This design was run with a modified .lib file in place of the original IHP SG13G2 PDK's. Gate delays, capacitances and power were changed (see the excerpt below), so these are not the results of the original IHP SG13G2. The PDK's .lef, .gds and wire RC files are unchanged.

--- config.mk ---
export PLATFORM = ihp-sg13g2
export DESIGN_NAME = farbborg_scanner
export DESIGN_NICKNAME = d
export VERILOG_FILES = /design/src/rtl/farbborg_scanner.sv
export SDC_FILE = /design/constraint.sdc
export NUM_CORES = 1
export LEC_CHECK = 0
export ABC_AREA = 1
export BUFFER_PORTS_ARGS = -buffer_cell sg13g2_buf_2
export CAP_MARGIN = 0
export CORE_ASPECT_RATIO = 1.4
export CORE_MARGIN = 25
export CORE_UTILIZATION = 52
export DETAILED_ROUTE_END_ITERATION = 10
export LIB_FILES = /design/modified/sg13g2_stdcell_typ_1p20V_25C.lib
export PLACE_DENSITY_LB_ADDON = 0.15
export SYNTH_ARGS = -nofsm -noshare
export SYNTH_HDL_FRONTEND = slang
export SYNTH_SLANG_ARGS = --single-unit
--- constraint.sdc ---
create_clock -name i_clk -period 0.8 [get_ports i_clk]
set_input_delay 0.12 -clock i_clk [delete_from_list [all_inputs] [get_ports i_clk]]
set_output_delay 0.12 -clock i_clk [all_outputs]
set_load 0.02 [all_outputs]
--- src/rtl/farbborg_scanner.sv ---
`default_nettype none
// ============================================================================
// Module   : farbborg_scanner
// Brief    : Framebuffer read engine. Fetches one 64-bit word per 8 LEDs,
//            converts channel brightness into PWM bits, shifts them into the
//            serial LED drivers, latches, and sequences row select / OE.
// Revision : 1.0 - initial release
// ============================================================================
module farbborg_scanner #(
  parameter int BLANK_CYCLES = 8,
  parameter int PWM_STEPS    = 255
) (
  input  logic        i_clk,
  input  logic        i_reset,
  input  logic        i_enable,
  output logic [6:0]  o_addrb,
  input  logic [63:0] i_dob,
  output logic        o_sdata,
  output logic        o_sclk,
  output logic        o_latch,
  output logic        o_oe_n,
  output logic [3:0]  o_row_sel,
  output logic        o_frame_start
);

  localparam logic [7:0] c_blank_last = 8'(BLANK_CYCLES - 1);
  localparam logic [7:0] c_pwm_last   = 8'(PWM_STEPS - 1);

  typedef enum logic [2:0] {
    S_IDLE  = 3'd0,
    S_FETCH = 3'd1,
    S_LOAD  = 3'd2,
    S_SHIFT = 3'd3,
    S_BLANK = 3'd4,
    S_LATCH = 3'd5
  } state_t;

  state_t     r_state, w_state_nxt;
  logic [3:0] r_row,   w_row_nxt;
  logic [2:0] r_word,  w_word_nxt;
  logic [7:0] r_pwm,   w_pwm_nxt;
  logic [7:0] r_cnt,   w_cnt_nxt;     // shift phase (0..15) or blank count
  logic [6:0] r_bits,  w_bits_nxt;    // compare bits still waiting to shift
  logic [6:0] r_addrb, w_addrb_nxt;
  logic       r_sdata, w_sdata_nxt;
  logic       r_sclk,  w_sclk_nxt;
  logic       r_latch, w_latch_nxt;
  logic       r_oe_n,  w_oe_n_nxt;
  logic [3:0] r_row_sel, w_row_sel_nxt;
  logic       r_frame_start, w_frame_start_nxt;

  logic [7:0] w_cmp;
  logic       w_pwm_wrap;
  logic [7:0] w_pwm_inc;
  logic [3:0] w_row_inc;

  // One comparator per channel byte: LED is on while brightness exceeds pwm
  for (genvar k = 0; k < 8; k++) begin : g_cmp
    assign w_cmp[k] = (i_dob[8*k +: 8] > r_pwm);
  end

  // Position after the current PWM step completes
  assign w_pwm_wrap = (r_pwm == c_pwm_last);
  assign w_pwm_inc  = w_pwm_wrap ? 8'd0 : r_pwm + 8'd1;
  assign w_row_inc  = w_pwm_wrap ? r_row + 4'd1 : r_row;

  // Next-state and next-output decode; everything holds unless changed
  always_comb begin
    w_state_nxt       = r_state;
    w_row_nxt         = r_row;
    w_word_nxt        = r_word;
    w_pwm_nxt         = r_pwm;
    w_cnt_nxt         = r_cnt;
    w_bits_nxt        = r_bits;
    w_addrb_nxt       = r_addrb;
    w_sdata_nxt       = r_sdata;
    w_sclk_nxt        = r_sclk;
    w_latch_nxt       = 1'b0;
    w_oe_n_nxt        = r_oe_n;
    w_row_sel_nxt     = r_row_sel;
    w_frame_start_nxt = 1'b0;

    case (r_state)
      S_IDLE: begin
        if (i_enable) begin
          w_state_nxt       = S_FETCH;
          w_row_nxt         = 4'd0;
          w_word_nxt        = 3'd0;
          w_pwm_nxt         = 8'd0;
          w_addrb_nxt       = 7'd0;
          w_frame_start_nxt = 1'b1;
        end
      end

      // RAM samples addrb at the end of this cycle
      S_FETCH: w_state_nxt = S_LOAD;

      // dob is valid now; present the first (byte 7) bit immediately
      S_LOAD: begin
        w_bits_nxt  = w_cmp[6:0];
        w_sdata_nxt = w_cmp[7];
        w_sclk_nxt  = 1'b0;
        w_cnt_nxt   = 8'd0;
        w_state_nxt = S_SHIFT;
      end

      S_SHIFT: begin
        w_cnt_nxt = r_cnt + 8'd1;
        if (r_cnt[3:0] == 4'd15) begin
          w_sclk_nxt = 1'b0;
          w_cnt_nxt  = 8'd0;
          if (r_word != 3'd7) begin
            w_word_nxt  = r_word + 3'd1;
            w_addrb_nxt = {r_row, r_word + 3'd1};
            w_state_nxt = S_FETCH;
          end else if (r_pwm == 8'd0) begin
            // New row's first step: blank before switching row drivers
            w_oe_n_nxt    = 1'b1;
            w_row_sel_nxt = r_row;
            w_state_nxt   = S_BLANK;
          end else begin
            w_latch_nxt = 1'b1;
            w_state_nxt = S_LATCH;
          end
        end else if (r_cnt[0] == 1'b0) begin
          w_sclk_nxt = 1'b1;
        end else begin
          w_sclk_nxt  = 1'b0;
          w_sdata_nxt = r_bits[6];
          w_bits_nxt  = {r_bits[5:0], 1'b0};
        end
      end

      S_BLANK: begin
        if (r_cnt == c_blank_last) begin
          w_cnt_nxt   = 8'd0;
          w_latch_nxt = 1'b1;
          w_state_nxt = S_LATCH;
        end else begin
          w_cnt_nxt = r_cnt + 8'd1;
        end
      end

      S_LATCH: begin
        w_word_nxt = 3'd0;
        if (i_enable) begin
          w_pwm_nxt         = w_pwm_inc;
          w_row_nxt         = w_row_inc;
          w_addrb_nxt       = {w_row_inc, 3'd0};
          w_oe_n_nxt        = 1'b0;
          w_frame_start_nxt = (w_pwm_inc == 8'd0) && (w_row_inc == 4'd0);
          w_state_nxt       = S_FETCH;
        end else begin
          // Stop cleanly; a later enable restarts from the frame origin
          w_pwm_nxt   = 8'd0;
          w_row_nxt   = 4'd0;
          w_oe_n_nxt  = 1'b1;
          w_state_nxt = S_IDLE;
        end
      end

      default: w_state_nxt = S_IDLE;
    endcase
  end

  // State and registered outputs
  always_ff @(posedge i_clk) begin
    if (i_reset) begin
      r_state       <= S_IDLE;
      r_row         <= 4'd0;
      r_word        <= 3'd0;
      r_pwm         <= 8'd0;
      r_cnt         <= 8'd0;
      r_bits        <= 7'd0;
      r_addrb       <= 7'd0;
      r_sdata       <= 1'b0;
      r_sclk        <= 1'b0;
      r_latch       <= 1'b0;
      r_oe_n        <= 1'b1;
      r_row_sel     <= 4'd0;
      r_frame_start <= 1'b0;
    end else begin
      r_state       <= w_state_nxt;
      r_row         <= w_row_nxt;
      r_word        <= w_word_nxt;
      r_pwm         <= w_pwm_nxt;
      r_cnt         <= w_cnt_nxt;
      r_bits        <= w_bits_nxt;
      r_addrb       <= w_addrb_nxt;
      r_sdata       <= w_sdata_nxt;
      r_sclk        <= w_sclk_nxt;
      r_latch       <= w_latch_nxt;
      r_oe_n        <= w_oe_n_nxt;
      r_row_sel     <= w_row_sel_nxt;
      r_frame_start <= w_frame_start_nxt;
    end
  end

  assign o_addrb       = r_addrb;
  assign o_sdata       = r_sdata;
  assign o_sclk        = r_sclk;
  assign o_latch       = r_latch;
  assign o_oe_n        = r_oe_n;
  assign o_row_sel     = r_row_sel;
  assign o_frame_start = r_frame_start;

endmodule
`default_nettype wire

--- ihp-sg13g2_excerpts/config.mk ---
# Some lines of ihp-sg13g2/config.mk
# A value set with ?= is a default, which the design's own settings replace.
export DONT_USE_CELLS += \
sg13g2_lgcp_1 \
sg13g2_sighold \
sg13g2_slgcp_1 \
sg13g2_dfrbp_2
export MIN_ROUTING_LAYER    ?= Metal2
export MAX_ROUTING_LAYER    ?= Metal5
--- ihp-sg13g2_excerpts/tech.lef ---
# Some lines of ihp-sg13g2/lef/sg13g2_tech.lef
LAYER Metal1
  TYPE ROUTING ;
  DIRECTION HORIZONTAL ;
  PITCH 0.42 ;
  WIDTH 0.16 ;
END Metal1
LAYER Metal2
  TYPE ROUTING ;
  DIRECTION VERTICAL ;
  PITCH 0.48 ;
  WIDTH 0.20 ;
END Metal2
LAYER Metal3
  TYPE ROUTING ;
  DIRECTION HORIZONTAL ;
  PITCH 0.42 ;
  WIDTH 0.20 ;
END Metal3
LAYER Metal4
  TYPE ROUTING ;
  DIRECTION VERTICAL ;
  PITCH 0.48 ;
  WIDTH 0.20 ;
END Metal4
LAYER Metal5
  TYPE ROUTING ;
  DIRECTION HORIZONTAL ;
  PITCH 0.42 ;
  WIDTH 0.20 ;
END Metal5
# Some lines of ihp-sg13g2/lef/sg13g2_stdcell.lef
SITE CoreSite
  CLASS CORE ;
  SIZE 0.48 BY 3.78 ;
END CoreSite
--- ihp-sg13g2_excerpts/setRC.tcl ---
# Some lines of ihp-sg13g2/setRC.tcl
# kohm/um and pF/um, for estimates until the routed wires are extracted.
set_layer_rc -layer Metal2 -resistance 2.53519E-03 -capacitance 1.69121E-04
set_layer_rc -layer Metal3 -resistance 1.54329E-03 -capacitance 1.82832E-04
set_layer_rc -layer Metal4 -resistance 6.31424E-04 -capacitance 1.66454E-04
set_layer_rc -layer Metal5 -resistance 6.84051E-04 -capacitance 8.57431E-05
set_wire_rc -signal -resistance 2.07259E-03 -capacitance 1.73072E-04
set_wire_rc -clock -resistance 2.48603E-03 -capacitance 1.44812E-04
--- ihp-sg13g2_excerpts/modified/cells.lib ---
/* modified .lib: these are not the original PDK's values */
/* Excerpt of the modified library that the flow read. It holds, for a selection of cell families,
   the type with the most total area after synthesis of the first run. It also covers part of the
   worst setup path after layout of the first run. Some of that path's arcs have their delay table,
   with only the index points near the path's slews and loads. Further tables are examples, with
   their first few index points only. Other cells, attributes and tables are omitted. */
/* /design/modified/sg13g2_stdcell_typ_1p20V_25C.lib (modified) */
library (sg13g2_stdcell_typ_1p20V_25C) {
  delay_model : table_lookup;
  capacitive_load_unit (1,pf);
  leakage_power_unit : "1pW";
  time_unit : "1ns";
  voltage_unit : "1V";
  nom_voltage : 1.2;
  power_lut_template (POWER_7x7ds1) {
    variable_1 : input_transition_time;
    variable_2 : total_output_net_capacitance;
  }
  lu_table_template (TIMING_DELAY_7x7ds1) {
    variable_1 : input_net_transition;
    variable_2 : total_output_net_capacitance;
  }
  power_lut_template (passive_POWER_7x1ds1) {
    variable_1 : input_transition_time;
  }
  cell (sg13g2_a21oi_1) {
    area : 9.072;
    cell_leakage_power : 97.3055;
    pin (Y) {
      direction : "output";
      function : "!((A1*A2)+B1)";
      timing () {
        related_pin : "A1";
        timing_sense : negative_unate;
        timing_type : combinational;
        cell_fall (TIMING_DELAY_7x7ds1) {
          index_1 ("0.0186, 0.0966");
          index_2 ("0.001, 0.0234, 0.039");
          values ( \
            "0.0256667, 0.0872801, 0.128897", \
            "0.0446112, 0.114587, 0.156579" \
          );
        }
      }
      internal_power () {
        related_pin : "B1";
        rise_power (POWER_7x7ds1) {
          index_1 ("0.0186, 0.0966, 0.174");
          index_2 ("0.001, 0.0234");
          values ( \
            "0.0019843, 0.00238021", \
            "0.00193171, 0.00216001", \
            "0.00206797, 0.00209228" \
          );
        }
      }
    }
    pin (A1) {
      direction : "input";
      capacitance : 0.00268239;
      rise_capacitance : 0.00265747;
      fall_capacitance : 0.00270731;
    }
    pin (A2) {
      direction : "input";
      capacitance : 0.00271405;
      rise_capacitance : 0.00275528;
      fall_capacitance : 0.00267281;
    }
    pin (B1) {
      direction : "input";
      capacitance : 0.00256168;
      rise_capacitance : 0.00262443;
      fall_capacitance : 0.00249893;
    }
  }
  cell (sg13g2_and3_1) {
    area : 12.7008;
    cell_leakage_power : 165.728;
    pin (X) {
      direction : "output";
      function : "(A*B*C)";
      timing () {
        related_pin : "A";
        timing_sense : positive_unate;
        timing_type : combinational;
        cell_rise (TIMING_DELAY_7x7ds1) {
          index_1 ("0.0186, 0.0966");
          index_2 ("0.001, 0.0234, 0.039");
          values ( \
            "0.0629303, 0.115856, 0.14663", \
            "0.08519, 0.138473, 0.169448" \
          );
        }
      }
    }
    pin (A) {
      direction : "input";
      capacitance : 0.00174965;
      rise_capacitance : 0.00174473;
      fall_capacitance : 0.00175455;
    }
    pin (B) {
      direction : "input";
      capacitance : 0.00173494;
      rise_capacitance : 0.00176401;
      fall_capacitance : 0.00170588;
    }
    pin (C) {
      direction : "input";
      capacitance : 0.00174051;
      rise_capacitance : 0.00177786;
      fall_capacitance : 0.00170316;
    }
  }
  cell (sg13g2_buf_1) {
    area : 7.2576;
    cell_leakage_power : 97.079;
    pin (X) {
      direction : "output";
      function : "A";
    }
    pin (A) {
      direction : "input";
      capacitance : 0.00167491;
      rise_capacitance : 0.00169662;
      fall_capacitance : 0.0016532;
    }
  }
  cell (sg13g2_buf_8) {
    area : 23.5872;
    pin (X) {
      direction : "output";
      function : "A";
      timing () {
        related_pin : "A";
        timing_sense : positive_unate;
        timing_type : combinational;
        cell_fall (TIMING_DELAY_7x7ds1) {
          index_1 ("0.0186, 0.0966");
          index_2 ("0.001, 0.1872");
          values ( \
            "0.0592584, 0.120869", \
            "0.0941861, 0.156934" \
          );
        }
      }
    }
    pin (A) {
      direction : "input";
      capacitance : 0.00633868;
      rise_capacitance : 0.00644455;
      fall_capacitance : 0.00623281;
    }
  }
  cell (sg13g2_dfrbpq_1) {
    area : 48.9888;
    cell_leakage_power : 428.833;
    pin (Q) {
      direction : "output";
      function : "IQ";
    }
    pin (CLK) {
      direction : "input";
      capacitance : 0.00246502;
      rise_capacitance : 0.00264272;
      fall_capacitance : 0.00225769;
      internal_power () {
        rise_power (passive_POWER_7x1ds1) {
          index_1 ("0.0186, 0.0966, 0.174");
          values ( \
            "0.00806416, 0.00778216, 0.00780144" \
          );
        }
      }
    }
    pin (D) {
      direction : "input";
      capacitance : 0.00126346;
      rise_capacitance : 0.00125448;
      fall_capacitance : 0.00127245;
    }
    pin (RESET_B) {
      direction : "input";
      capacitance : 0.00452713;
      rise_capacitance : 0.00453597;
      fall_capacitance : 0.00451976;
    }
    ff (IQ,IQN) {
      clear : "RESET_B'";
      clocked_on : "CLK";
      next_state : "D";
    }
  }
  cell (sg13g2_dfrbpq_2) {
    area : 50.8032;
    pin (Q) {
      direction : "output";
      function : "IQ";
      timing () {
        related_pin : "CLK";
        timing_sense : non_unate;
        timing_type : rising_edge;
        cell_fall (TIMING_DELAY_7x7ds1) {
          index_1 ("0.0186, 0.0966, 0.174");
          index_2 ("0.001, 0.0468, 0.078");
          values ( \
            "0.160124, 0.220002, 0.253659", \
            "0.196198, 0.256007, 0.2897", \
            "0.2205, 0.280305, 0.314002" \
          );
        }
      }
    }
    pin (CLK) {
      direction : "input";
      capacitance : 0.00247336;
      rise_capacitance : 0.00265137;
      fall_capacitance : 0.00226568;
    }
    pin (D) {
      direction : "input";
      capacitance : 0.00126672;
      rise_capacitance : 0.00125786;
      fall_capacitance : 0.00127558;
    }
    pin (RESET_B) {
      direction : "input";
      capacitance : 0.00456634;
      rise_capacitance : 0.00457556;
      fall_capacitance : 0.00455866;
    }
    ff (IQ,IQN) {
      clear : "RESET_B'";
      clocked_on : "CLK";
      next_state : "D";
    }
  }
  cell (sg13g2_inv_1) {
    area : 5.4432;
    cell_leakage_power : 61.7431;
    pin (Y) {
      direction : "output";
      function : "!(A)";
      timing () {
        related_pin : "A";
        timing_sense : negative_unate;
        timing_type : combinational;
        cell_rise (TIMING_DELAY_7x7ds1) {
          index_1 ("0.0186, 0.0966");
          index_2 ("0.001, 0.0234, 0.039");
          values ( \
            "0.013984, 0.0577299, 0.0871332", \
            "0.0270867, 0.0866177, 0.117193" \
          );
        }
      }
    }
    pin (A) {
      direction : "input";
      capacitance : 0.00203589;
      rise_capacitance : 0.00207263;
      fall_capacitance : 0.00199915;
    }
  }
  cell (sg13g2_nand2_1) {
    area : 7.2576;
    cell_leakage_power : 82.8705;
    pin (Y) {
      direction : "output";
      function : "!(A*B)";
      internal_power () {
        related_pin : "B";
        rise_power (POWER_7x7ds1) {
          index_1 ("0.0186, 0.0966, 0.174");
          index_2 ("0.001, 0.0234, 0.039");
          values ( \
            "0.0013427, 0.00144426, 0.00142727", \
            "0.0012377, 0.00135056, 0.00135414", \
            "0.00131778, 0.00130811, 0.00133365" \
          );
        }
      }
    }
    pin (A) {
      direction : "input";
      capacitance : 0.00210673;
      rise_capacitance : 0.00213718;
      fall_capacitance : 0.00207628;
    }
    pin (B) {
      direction : "input";
      capacitance : 0.00217403;
      rise_capacitance : 0.0022601;
      fall_capacitance : 0.00208795;
    }
  }
  cell (sg13g2_nand2_2) {
    area : 10.8864;
    pin (Y) {
      direction : "output";
      function : "!(A*B)";
      timing () {
        related_pin : "B";
        timing_sense : negative_unate;
        timing_type : combinational;
        cell_fall (TIMING_DELAY_7x7ds1) {
          index_1 ("0.0186, 0.0966");
          index_2 ("0.001, 0.0468, 0.078");
          values ( \
            "0.0298504, 0.118535, 0.177713", \
            "0.0510464, 0.151436, 0.211251" \
          );
        }
      }
    }
    pin (A) {
      direction : "input";
      capacitance : 0.00408188;
      rise_capacitance : 0.00414948;
      fall_capacitance : 0.00401429;
    }
    pin (B) {
      direction : "input";
      capacitance : 0.00417058;
      rise_capacitance : 0.00434519;
      fall_capacitance : 0.00399598;
    }
  }
  cell (sg13g2_nor2_1) {
    area : 7.2576;
    cell_leakage_power : 48.9249;
    pin (Y) {
      direction : "output";
      function : "!(A+B)";
    }
    pin (A) {
      direction : "input";
      capacitance : 0.00282783;
      rise_capacitance : 0.00280133;
      fall_capacitance : 0.00285434;
    }
    pin (B) {
      direction : "input";
      capacitance : 0.00271473;
      rise_capacitance : 0.00278328;
      fall_capacitance : 0.00264617;
    }
  }
  cell (sg13g2_nor2_2) {
    area : 10.8864;
    pin (Y) {
      direction : "output";
      function : "!(A+B)";
      timing () {
        related_pin : "A";
        timing_sense : negative_unate;
        timing_type : combinational;
        cell_rise (TIMING_DELAY_7x7ds1) {
          index_1 ("0.0186, 0.0966, 0.174");
          index_2 ("0.001, 0.0234");
          values ( \
            "0.0405764, 0.109389", \
            "0.0646099, 0.141005", \
            "0.0768281, 0.165552" \
          );
        }
      }
    }
    pin (A) {
      direction : "input";
      capacitance : 0.00539709;
      rise_capacitance : 0.00535457;
      fall_capacitance : 0.00543961;
    }
    pin (B) {
      direction : "input";
      capacitance : 0.00521202;
      rise_capacitance : 0.00534854;
      fall_capacitance : 0.00507548;
    }
  }
  cell (sg13g2_o21ai_1) {
    area : 9.072;
    cell_leakage_power : 72.1848;
    pin (Y) {
      direction : "output";
      function : "!((A1+A2)*B1)";
      timing () {
        related_pin : "A1";
        timing_sense : negative_unate;
        timing_type : combinational;
        cell_rise (TIMING_DELAY_7x7ds1) {
          index_1 ("0.0186, 0.0966, 0.174");
          index_2 ("0.001, 0.0234, 0.039");
          values ( \
            "0.0421101, 0.140885, 0.20852", \
            "0.0600694, 0.1613, 0.229113", \
            "0.0717469, 0.178772, 0.246833" \
          );
        }
      }
    }
    pin (A1) {
      direction : "input";
      capacitance : 0.00256238;
      rise_capacitance : 0.00263278;
      fall_capacitance : 0.00249198;
    }
    pin (A2) {
      direction : "input";
      capacitance : 0.00253886;
      rise_capacitance : 0.00268093;
      fall_capacitance : 0.00239678;
    }
    pin (B1) {
      direction : "input";
      capacitance : 0.00243932;
      rise_capacitance : 0.00250771;
      fall_capacitance : 0.00237093;
    }
  }
  cell (sg13g2_tiehi) {
    area : 7.2576;
    cell_leakage_power : 38.3236;
    pin (L_HI) {
      direction : "output";
      function : "1";
    }
  }
  cell (sg13g2_xnor2_1) {
    area : 14.5152;
    cell_leakage_power : 216.191;
    pin (Y) {
      direction : "output";
      function : "!(A^B)";
      timing () {
        related_pin : "A";
        timing_sense : non_unate;
        timing_type : combinational;
        cell_rise (TIMING_DELAY_7x7ds1) {
          index_1 ("0.0186, 0.0966, 0.174");
          index_2 ("0.001, 0.0234, 0.039");
          values ( \
            "0.0489565, 0.167773, 0.248712", \
            "0.073744, 0.196725, 0.277991", \
            "0.0891425, 0.22173, 0.303699" \
          );
        }
      }
    }
    pin (A) {
      direction : "input";
      capacitance : 0.00455365;
      rise_capacitance : 0.00458053;
      fall_capacitance : 0.00452677;
    }
    pin (B) {
      direction : "input";
      capacitance : 0.00412153;
      rise_capacitance : 0.00413878;
      fall_capacitance : 0.00410428;
    }
  }
}
(results with the modified .lib)
After elaboration in Yosys (flattened, before gate mapping)
Cells that the tools add are included.
{"block": "word_totals", "ff_bits": 49, "inputBits": 67, "output_inout_bits": 16, "elab_cells": 110}
{"block": "op_classes", "add_sub_neg": 4, "n_lt_le_gt_ge": 8, "eq_ne": 18, "n_mux": 49, "bitwise_logic": 1, "n_reduce_logical": 17}
{"op": "> comparator 8 bit", "n": 8}
{"op": "2-to-1 mux 7 bit", "n": 6}
{"op": "2-to-1 mux 8 bit", "n": 5}
{"op": "one-hot mux 8 bit (3 select lines)", "n": 1}
{"op": "2-to-1 mux 3 bit", "n": 7}
{"op": "one-hot mux 7 bit (3 select lines)", "n": 1}
{"op": "inequality test 2 bit, second input constant", "n": 9}
{"op": "one-hot mux 3 bit (6 select lines)", "n": 1}
{"op": "adder 8 x 1 -> 8 bit, second input constant", "n": 2}
{"op": "zero test 8 bit", "n": 2}
{"op": "2-to-1 mux 1 bit", "n": 16}
{"op": "one-hot mux 8 bit (2 select lines)", "n": 1}
{"op": "one-hot mux 7 bit (2 select lines)", "n": 1}
{"op": "2-to-1 mux 4 bit", "n": 3}
{"op": "AND reduction 4 bit", "n": 3}
{"op": "one-hot mux 1 bit (2 select lines)", "n": 5}
{"op": "one-hot mux 3 bit (3 select lines)", "n": 1}
{"op": "equality test 8 x 3 -> 1 bit, second input constant", "n": 1}
{"op": "equality test 8 bit, second input constant", "n": 1}
{"op": "one-hot mux 4 bit (2 select lines)", "n": 1}
{"op": "equality test 3 x 2 -> 1 bit, second input constant", "n": 2}
{"op": "equality test 3 bit, second input constant", "n": 2}
{"op": "AND reduction 3 bit", "n": 2}
{"op": "nonzero test 2 bit", "n": 3}
{"op": "12 further kinds", "n": 13}

Logic depth before layout (Yosys ltp)
Gate-level depths: netlist of the first run.
{"block": "depth", "depth_word": 6, "depth_mapped": 14, "mapped_depth_nobuf": 13}

Worst setup path after synthesis of the first run
Ideal clock, no wire load.
{"block": "synth_path", "path_kind": "reg-to-reg", "start": "register r_pwm[0]", "end": "register r_frame_start (netlist: o_frame_start)", "setup_ps": 113, "arrival_time_ps": 771, "t_required_ps": 687, "path_slack_ps": -83, "path_stages_with_launch": 14, "n_path_buf": 2, "synth_period_minus_slack_ps": 883, "path_cell_list": "dfrbpq_1 -> buf_8 -> inv_4 -> nand2_1 -> nor2_2 -> nand2_2 -> inv_2 -> nand3_1 -> buf_4 -> inv_2 -> nand3_1 -> nand2_2 -> nand3_1 -> a21oi_1"}
{"block": "synth_between", "elab_chain_len": 6, "word_cells_on_any_way": 9, "cone_classes": "1 x add/sub; 1 x eq/ne; 4 x mux; 3 x reduce/logical"}
{"item": "start, declared", "line_no": "41", "source": "logic [7:0] r_pwm, w_pwm_nxt;"}
{"item": "start signal, assigned", "line_no": "186", "source": "r_pwm <= w_pwm_nxt;"}
{"item": "adder 8 x 1 -> 8 bit or equality test 8 bit (tied branches)", "line_no": "64, 63"}
{"item": "2-to-1 mux 8 bit or 2-to-1 mux 4 bit (tied branches)", "line_no": "64, 65"}
{"item": "zero test 8 bit or zero test 4 bit (tied branches)", "line_no": "151", "source": "w_frame_start_nxt = (w_pwm_inc == 8'd0) && (w_row_inc == 4'd0);"}
{"item": "logical AND 1 bit (*)", "line_no": "151"}
{"item": "2-to-1 mux 1 bit (*)", "line_no": "146", "source": "if (i_enable) begin"}
{"item": "one-hot mux 1 bit (2 select lines) (*)", "line_no": "83", "source": "case (r_state)"}
{"item": "end signal, assigned", "line_no": "195", "source": "r_frame_start <= w_frame_start_nxt;"}
{"item": "end, declared", "line_no": "50", "source": "logic r_frame_start, w_frame_start_nxt;"}
Mark *: on every way between the ends. The rest lies on a longest branch, timed or not.
A chain may end at the register's enable or synchronous reset.

Final worst setup path of the first run
{"block": "layout_path", "start": "register r_pwm[1]", "end": "register r_row_sel[2] (netlist: o_row_sel[2])"}
{"block": "layout_between", "elab_chain_len": 2}
{"item": "zero test 8 bit", "line_no": "116", "source": "end else if (r_pwm == 8'd0) begin"}
{"item": "AND reduction 4 bit (no source line)"}
{"item": "end signal, assigned", "line_no": "194", "source": "r_row_sel <= w_row_sel_nxt;"}
{"item": "end, declared", "line_no": "49", "source": "logic [3:0] r_row_sel, w_row_sel_nxt;"}
No other way between the ends.

The excerpt's cells in the synthesized netlist of the first run
{"lib_cell": "dfrbpq_1", "n": 49, "area_um2": 2400.5}
{"lib_cell": "nand2_1", "n": 96, "area_um2": 696.7}
{"lib_cell": "a21oi_1", "n": 76, "area_um2": 689.5}
{"lib_cell": "o21ai_1", "n": 60, "area_um2": 544.3}
{"lib_cell": "inv_1", "n": 86, "area_um2": 468.1}
{"lib_cell": "nor2_1", "n": 24, "area_um2": 174.2}
{"lib_cell": "buf_1", "n": 15, "area_um2": 108.9}
{"lib_cell": "xnor2_1", "n": 7, "area_um2": 101.6}
{"lib_cell": "nor2_2", "n": 8, "area_um2": 87.1}
{"lib_cell": "buf_8", "n": 3, "area_um2": 70.8}
{"lib_cell": "nand2_2", "n": 6, "area_um2": 65.3}
{"lib_cell": "and3_1", "n": 5, "area_um2": 63.5}
{"lib_cell": "tiehi", "n": 1, "area_um2": 7.3}
{"lib_cell": "other types (17)", "n": 158, "area_um2": 1552.3}
{"lib_cell": "total", "n": 594, "area_um2": 7030.0}

Worst setup path after layout of the first run, arc by arc
Extracted parasitics: loads include the wires, and delays are computed at the effective capacitance, not at the whole load.
{"block": "layout_path_start", "path_kind": "reg-to-reg", "launch_clk_at_ns": 0.2141}
{"lib_cell": "dfrbpq_2", "pins": "CLK to Q", "edge_in_out": "rise to fall", "input_wire_delay_ns": 0.0000, "in_slew_ns": 0.0520, "fanout": 2, "output_load_pF": 0.0132, "cell_delay_ns": 0.1914}
{"lib_cell": "buf_8", "pins": "A to X", "edge_in_out": "fall to fall", "input_wire_delay_ns": 0.0001, "in_slew_ns": 0.0321, "fanout": 4, "output_load_pF": 0.0236, "cell_delay_ns": 0.0727}
{"lib_cell": "buf_8", "pins": "A to X", "edge_in_out": "fall to fall", "input_wire_delay_ns": 0.0004, "in_slew_ns": 0.0229, "fanout": 2, "output_load_pF": 0.0099, "cell_delay_ns": 0.0641}
{"lib_cell": "nor2_2", "pins": "A to Y", "edge_in_out": "fall to rise", "input_wire_delay_ns": 0.0001, "in_slew_ns": 0.0183, "fanout": 2, "output_load_pF": 0.0092, "cell_delay_ns": 0.0657}
{"lib_cell": "nand3_1", "pins": "A to Y", "edge_in_out": "rise to fall", "input_wire_delay_ns": 0.0001, "in_slew_ns": 0.0572, "fanout": 2, "output_load_pF": 0.0144, "cell_delay_ns": 0.1260}
{"lib_cell": "nor2_2", "pins": "A to Y", "edge_in_out": "fall to rise", "input_wire_delay_ns": 0.0002, "in_slew_ns": 0.1255, "fanout": 2, "output_load_pF": 0.0124, "cell_delay_ns": 0.1101}
{"lib_cell": "nand2_2", "pins": "B to Y", "edge_in_out": "rise to fall", "input_wire_delay_ns": 0.0002, "in_slew_ns": 0.0953, "fanout": 4, "output_load_pF": 0.0237, "cell_delay_ns": 0.1001}
{"lib_cell": "buf_1", "pins": "A to X", "edge_in_out": "fall to fall", "input_wire_delay_ns": 0.0006, "in_slew_ns": 0.0763, "fanout": 2, "output_load_pF": 0.0084, "cell_delay_ns": 0.0897}
{"lib_cell": "nand2_2", "pins": "A to Y", "edge_in_out": "fall to rise", "input_wire_delay_ns": 0.0001, "in_slew_ns": 0.0340, "fanout": 1, "output_load_pF": 0.0074, "cell_delay_ns": 0.0302}
{"lib_cell": "a21oi_1", "pins": "A1 to Y", "edge_in_out": "rise to fall", "input_wire_delay_ns": 0.0001, "in_slew_ns": 0.0263, "fanout": 1, "output_load_pF": 0.0080, "cell_delay_ns": 0.0469}
{"block": "layout_path_end", "arrival_time_ns": 1.1131, "t_required_ns": 0.8966, "path_slack_ns": -0.2164}

(results with the modified .lib)
==> results of run 1 <==
worst reg2reg max path, stage delays in order, from the launching register on:
cell and delay, ns:
dfrbpq_2 0.19, buf_8 0.07, buf_8 0.06, nor2_2 0.07, nand3_1 0.13, nor2_2 0.11
nand2_2 0.10, buf_1 0.09, nand2_2 0.03, a21oi_1 0.05
final cells by class:
| type | count | share of cell area [%] |
|---|---|---|
| repair buffers | 284 | 26.4 |
| inverters | 96 | 5.96 |
| tie cells | 49 | 3.39 |
| clock buffers | 16 | 2.21 |
| flip-flops and latches | 49 | 23.1 |
| multi-input cells | 419 | 39.0 |
power by group:
group          internal (mW)  switching (mW)
registers               2.83           0.150
clock network          0.531           0.543
logic                   1.10            1.54
layer usage:
layer   vias up  part of all wire [%]  global-route usage, %
Metal1     2564                     -                      -
Metal2     2422                    53                   27.4
Metal3      334                    37                   12.1
Metal4        0                   9.3                  0.761
Metal5        -                     0                      0
stage by stage:
stage / hold slack (ns) / instance area [µm²] / instances
after detailed placement: 0.238 / 9040 / 852
final: 0.0835 / 10500 / 913
after global placement: 0.237 / 9040 / 852
after floorplan: 0.205 / 7410 / 642
after global routing: 0.0707 / 10500 / 913
after CTS: 0.0670 / 9910 / 899
final timing paths:
kind | endpoint | slack, ns | cells past startpoint
worst max-delay path | o_row_sel[2] | -0.22 | 9
worst min-delay path | o_frame_start | 0.08 | 3
worst max register to register | o_row_sel[2] | -0.22 | 9
worst min register to register | o_addrb[0] | 0.25 | 2
Yosys cell counts (2+ instances only):
cell type / number / area [µm²]
a21o_1: 6 / 76.2
a21oi_1: 76 / 689
a21oi_2: 3 / 43.5
a22oi_1: 21 / 228
and2_1: 5 / 45.4
and3_1: 5 / 63.5
buf_1: 15 / 109
buf_2: 8 / 72.6
buf_4: 3 / 43.5
buf_8: 3 / 70.8
dfrbpq_1: 49 / 2400
inv_1: 86 / 468
inv_2: 8 / 58.1
nand2_1: 96 / 697
nand2_2: 6 / 65.3
nand2b_1: 39 / 354
nand3_1: 43 / 390
nand3b_1: 4 / 50.8
nand4_1: 3 / 32.7
nor2_1: 24 / 174
nor2_2: 8 / 87.1
nor2b_1: 2 / 18.1
nor3_1: 7 / 63.5
nor4_1: 3 / 32.7
o21ai_1: 60 / 544
xnor2_1: 7 / 102
kinds of logic after synthesis:
| kind of cell | synth area share [%] |
|---|---|
| AND/OR/NAND/NOR | 29.5 |
| buffers and inverters | 12.1 |
| other | 0.103 |
| AO/OA/AOI/OAI | 22.7 |
| flip-flops | 34.1 |
| XOR/XNOR | 1.45 |
repair_timing:
action	4_1_cts	5_1_grt
endpoints found under the setup margin	48	48
pin swaps	36	43
setup buffers	38	23
cloned	0	0
gates resized for setup	85	105
placed cells by master, fill, tap and decap left out, types with 7 or more instances in the layout:
| cell type | netlist | final |
|---|---|---|
| buf_4 | 3 | 18 |
| buf_8 | 3 | 27 |
| nand2b_1 | 39 | 39 |
| buf_2 | 8 | 122 |
| nand2_1 | 96 | 67 |
| inv_4 | 1 | 7 |
| a21oi_1 | 76 | 61 |
| nand3_1 | 43 | 43 |
| inv_2 | 8 | 22 |
| dfrbpq_1 | 49 | 37 |
| nand2_2 | 6 | 35 |
| dfrbpq_2 | 0 | 12 |
| xnor2_1 | 7 | 7 |
| inv_1 | 86 | 65 |
| nor3_2 | 0 | 7 |
| a21oi_2 | 3 | 18 |
| nor2_2 | 8 | 26 |
| buf_1 | 15 | 132 |
| tiehi | 1 | 49 |
| o21ai_1 | 60 | 60 |
| a22oi_1 | 21 | 21 |
registers in the layout, indices dropped and copies added (netlist names), 3 cells and up:
register and flops:
o_addrb 7, o_row_sel 4, r_bits 7, r_cnt 8, r_pwm 8, r_row 4, r_state 3, r_word 3
==> flow_summary_export.csv, run 1 <==
group,metric,value,unit
power_and_ir_drop,power_density,637,mW/mm²
sta,rsz0062_at_grt,"yes",
critical_path,required,0.90,ns
power_and_ir_drop,ir_worst_vdd,22.4,mV
detailed_routing,drc,0,
critical_path,crit_arrival,1.11,ns
cells_and_area,fill_cells,574,
clock_tree,htreeDepth,3,
cells_and_area,area_delta_synth_final,49.4,%
cells_and_area,n_antenna_cell,0,
sta,final_max_slew_viol_count,0,
detailed_routing,wl_metal2,11.4,mm
synthesis,seq_area_frac_synth,34.1,%
power_and_ir_drop,power_leakage,199,nW
clock_tree,cts_buffer_depth,2,
sta,fin_ws,-0.216,ns
clock_tree,clkTransAtPathRegs,0.05,ns
sta,worst_pin_slew,0.186,ns
critical_path,cp-end-kind,"flop",
sta,min_period_over_period,127,%
clock_tree,cts_tree,"done",
critical_path,cp_max_fo,4,
critical_path,cpMaxStageDelayCell,"dfrbpq_2",
outcome,violations,"negative setup slack",
synthesis,syn_inst,594,
place,dpl.hpwl,15.9,mm
detailed_routing,vias_per_cell,5.83,
global_route,grt_usage,9.64,%
global_route,antenna_found_initial,0,
die,core.rowCount,36,
cells_and_area,nNetsFinal,975,
detailed_routing,dr.pass1.iters,5,
sta,drv_fanout,0,
synthesis,synth_area,0.00703,mm²
die,die_h,188,µm
critical_path,crit_buf_inv,3,
die,well_tap_count,0,
clock_tree,clk_root_buffer_cell,"buf_4",
detailed_routing,ant_nets,0,
die,die_x,148,µm
cells_and_area,drive_above_1_share,33.0,%
critical_path,cpPeakStageDelay,0.19,ns
clock_tree,ctsHoldBuffers,0,
place,port_buffers,82,
sta,hold_viol,0,
critical_path,crit_chain,"buf_8, buf_8, nor2_2, nand3_1, nor2_2, nand2_2, buf_1, nand2_2, a21oi_1",
sta,setup_viol,46,
sta,slew-limit-headroom,92.6,%
clock_tree,insertion_delay,0.21,ns
detailed_routing,wirelength,21.4,mm
place,gp_congestion,0.579,
power_and_ir_drop,power,6.69,mW
outcome,status,"finished with violations",
critical_path,path_delay_family,"simple AND/OR/NAND/NOR gates",
global_route,grt_pass1_vias,4728,
sta,fin_crit,1.02,ns
run,max-cap-violations,0,
critical_path,cp-startpoint,"r_pwm[1]",
sta,skew,0.00915,ns
global_route,grt-ovfl-total,0,
detailed_routing,drt_iter0_markers,598,
detailed_routing,num_vias,5320,
cells_and_area,fin_util,79.2,%
critical_path,reg2reg_from,"r_pwm[1]",
critical_path,startpoint_type,"flop",
clock_tree,clkSinkCount,49,
die,coreArea,0.0133,mm²
synthesis,synth.ff_latch_count,49,
die,initial_core_util,53.0,%
detailed_routing,wl_per_cell,23.4,µm
die,die-area,0.0278,mm²
global_route,grt_pass1_wl,30.5,mm
cells_and_area,ff_latch_area,0.00242,mm²
cells_and_area,multi_input_area,0.00409,mm²
worst_hold_path,worstHoldStart,"i_enable",
clock_tree,cts-buffers-inserted,9,
place,post-place-ws,-0.197,ns
detailed_routing,dr_wl_metal3,7.96,mm
detailed_routing,metal4_wirelength,1.99,mm
die,io_pins,83,
sta,max_freq,984,MHz
global_route,grt_max_degree,9,
worst_hold_path,min_path_type,"in -> reg",
synthesis,ys_warn_count,1,
synthesis,synth_ff_type,"dfrbpq_1",
synthesis,avgSynthCellArea,11.8,µm²
sta,tns,-4.78,ns
synthesis,synthDistinctLibCells,30,
critical_path,path_class,"reg -> reg",
No activity file was read; power rests on OpenSTA's default activity.
==> run 2, diff against run 1 <==
--- a/config.mk
+++ b/config.mk
@@ -8,7 +8,6 @@
 export ABC_AREA = 1
 export BUFFER_PORTS_ARGS = -buffer_cell sg13g2_buf_2
 export CAP_MARGIN = 0
-export CORE_ASPECT_RATIO = 1.4
 export CORE_MARGIN = 25
 export CORE_UTILIZATION = 52
 export DETAILED_ROUTE_END_ITERATION = 10
==> constraint.sdc (replaced) <==
create_clock -name i_clk -period 0.8 [get_ports i_clk]
set_input_delay 0.12 -clock i_clk [delete_from_list [all_inputs] [get_ports i_clk]]
set_output_delay 0.12 -clock i_clk [all_outputs]
set_load 0.05 [all_outputs]
(results with the modified .lib)
==> flow_summary_export.csv, run 2 (same netlist as run 1, synthesis figures left out) <==
group,metric,value,unit
outcome,status,"finished with violations",
outcome,violations,"negative setup slack",
critical_path,required,0.90,ns
global_route,grt_usage,9.16,%
die,core.rowCount,30,
critical_path,cp-end-kind,"flop",
die,well_tap_count,0,
detailed_routing,ant_nets,0,
power_and_ir_drop,pwr-share-seq,43.3,%
sta,min_period_over_period,126,%
critical_path,startpoint_type,"flop",
power_and_ir_drop,internal_power,4.48,mW
die,coreArea,0.0131,mm²
power_and_ir_drop,power_density,660,mW/mm²
sta,fin_ws,-0.206,ns
power_and_ir_drop,power_leakage,197,nW
run,max-cap-violations,0,
critical_path,cp_max_fo,5,
detailed_routing,wl_per_cell,22.2,µm
power_and_ir_drop,ir_worst_vdd,13.5,mV
cells_and_area,finish.instance_area,0.0104,mm²
detailed_routing,vias_per_cell,5.66,
power_and_ir_drop,power,6.84,mW
critical_path,path_class,"reg -> reg",
cells_and_area,mostFrequentLayoutCells,"142 x buf_1, 112 x buf_2, 68 x inv_1",
worst_hold_path,hold_depth,3,
power_and_ir_drop,swShare,34.5,%
die,io_pins,83,
die,die_h,166,µm
sta,max_freq,994,MHz
clock_tree,ctsHoldBuffers,0,
clock_tree,cts_buffer_depth,2,
global_route,grt-ovfl-total,0,
cells_and_area,layout_commonest_cell,"buf_1",
place,dp_cells,849,
power_and_ir_drop,p_clk_share,16.1,%
clock_tree,clk_root_buffer_cell,"buf_4",
die,die_x,166,µm
sta,rsz0062_at_grt,"yes",
power_and_ir_drop,comb_power_share,40.6,%
cells_and_area,area_delta_synth_final,47.4,%
sta,tns,-4.74,ns
cells_and_area,drive_above_1_share,31.0,%
global_route,grtUsagemetal4,0.414,%
cells_and_area,reg_top3,"r_cnt x8, r_pwm x8",
sta,skew,0.00815,ns
worst_hold_path,min_path_type,"in -> reg",
clock_tree,clkTransAtPathRegs,0.05,ns
power_and_ir_drop,netSwitchingPower,2.36,mW
clock_tree,cts-buffers-inserted,9,
global_route,grt_pass1_wl,30.1,mm
cells_and_area,n_antenna_cell,0,
global_route,grt_busiest_layer,"Metal2",
clock_tree,cts_tree,"done",
clock_tree,insertion_delay,0.21,ns
clock_tree,clkSinkCount,49,
detailed_routing,num_vias,5147,
sta,fin_crit,1.01,ns
detailed_routing,dr.pass1.iters,5,
global_route,metal3_usage,12.9,%
global_route,antenna_found_initial,0,
cells_and_area,nNetsFinal,971,
global_route,gr-usage-metal2,24.7,%
place,port_buffers,82,
global_route,grt_max_degree,9,
sta,final_max_slew_viol_count,0,
cells_and_area,final_cell_count_no_fill,909,
place,gp_congestion,0.563,
sta,hold_viol,0,
detailed_routing,drc,0,
sta,worst_pin_slew,0.182,ns
place,dpl.hpwl,14.8,mm
global_route,grt_pass1_vias,4746,
clock_tree,htreeDepth,3,
sta,drv_fanout,0,
sta,slew-limit-headroom,92.7,%
sta,setup_viol,44,
detailed_routing,wirelength,20.2,mm
die,die-area,0.0276,mm²
detailed_routing,drt_iter0_markers,502,
critical_path,crit_arrival,1.11,ns
die,initial_core_util,53.6,%
place,placed_area,0.00901,mm²
critical_path,r2r_cells,13,
==> run 2: cell types whose count changed in the layout (fill, tap and decap cells not counted), sizes merged <==
cell  previous run  this run
buf            300       296
==> run 2: power by group through the flow <==
stage	Clock (mW)	Combinational, mW	Sequential, mW
4_1_cts	1.11	2.34	2.96
3_3_place_gp	0	2.02	2.97
5_1_grt	1.22	3.06	2.99
6_report	1.10	2.78	2.96
2_1_floorplan	0	1.09	3.16
3_5_place_dp	0	2.08	2.98
==> run 2: cell type report <==
| type | instances | area [µm²] |
|---|---|---|
| multi-input combinational | 419 | 4100 |
| clock buffer | 16 | 232 |
| sequential | 49 | 2420 |
| timing repair buffer | 280 | 2640 |
| inverter | 96 | 617 |
| tie | 49 | 356 |
| fill | 556 | 2760 |
==> run 2: final timing paths <==
| kind | from | end | slack (ns) |
|---|---|---|---|
| min reg2reg | o_addrb[1] | o_addrb[1] | 0.24 |
| min | i_enable | o_frame_start | 0.09 |
| max reg2reg | r_pwm[0] | o_frame_start | -0.21 |
| max | r_pwm[0] | o_frame_start | -0.21 |
==> run 2: metal layers <==
| metal | wire (µm) | up-vias |
|---|---|---|
| Metal5 | 43 | - |
| Metal4 | 1810 | 6 |
| Metal3 | 7920 | 327 |
| Metal2 | 10400 | 2255 |
| Metal1 | - | 2559 |
==> run 2: what timing repair did <==
| item | 4_1_cts | 5_1_grt |
|---|---|---|
| pin swaps | 40 | 49 |
| setup buffers | 43 | 24 |
| endpoints found under the hold margin | 0 | 0 |
| gates resized for setup | 96 | 72 |
| setup endpoints to repair | 48 | 49 |
==> run 2: through the flow <==
stage	hold WS (ns)	setup slack, ns	utilization (%)
after global routing	0.0768	-0.300	79.0
after CTS	0.0693	-0.120	75.9
final	0.0915	-0.206	79.0
after global placement	0.231	-0.198	68.7
after detailed placement	0.233	-0.206	68.7
after floorplan	0.205	-0.0706	-
==> run 2: critical path, cell delays in order (launching register included) <==
cell      delay [ns]
dfrbpq_2        0.21
inv_4           0.02
nand2_2         0.03
nor2_2          0.04
nand2_2         0.03
inv_2           0.02
nand3_1         0.03
buf_2           0.10
buf_1           0.10
nand2_2         0.06
buf_1           0.07
a21oi_1         0.04
nand3_1         0.09
a21oi_1         0.05
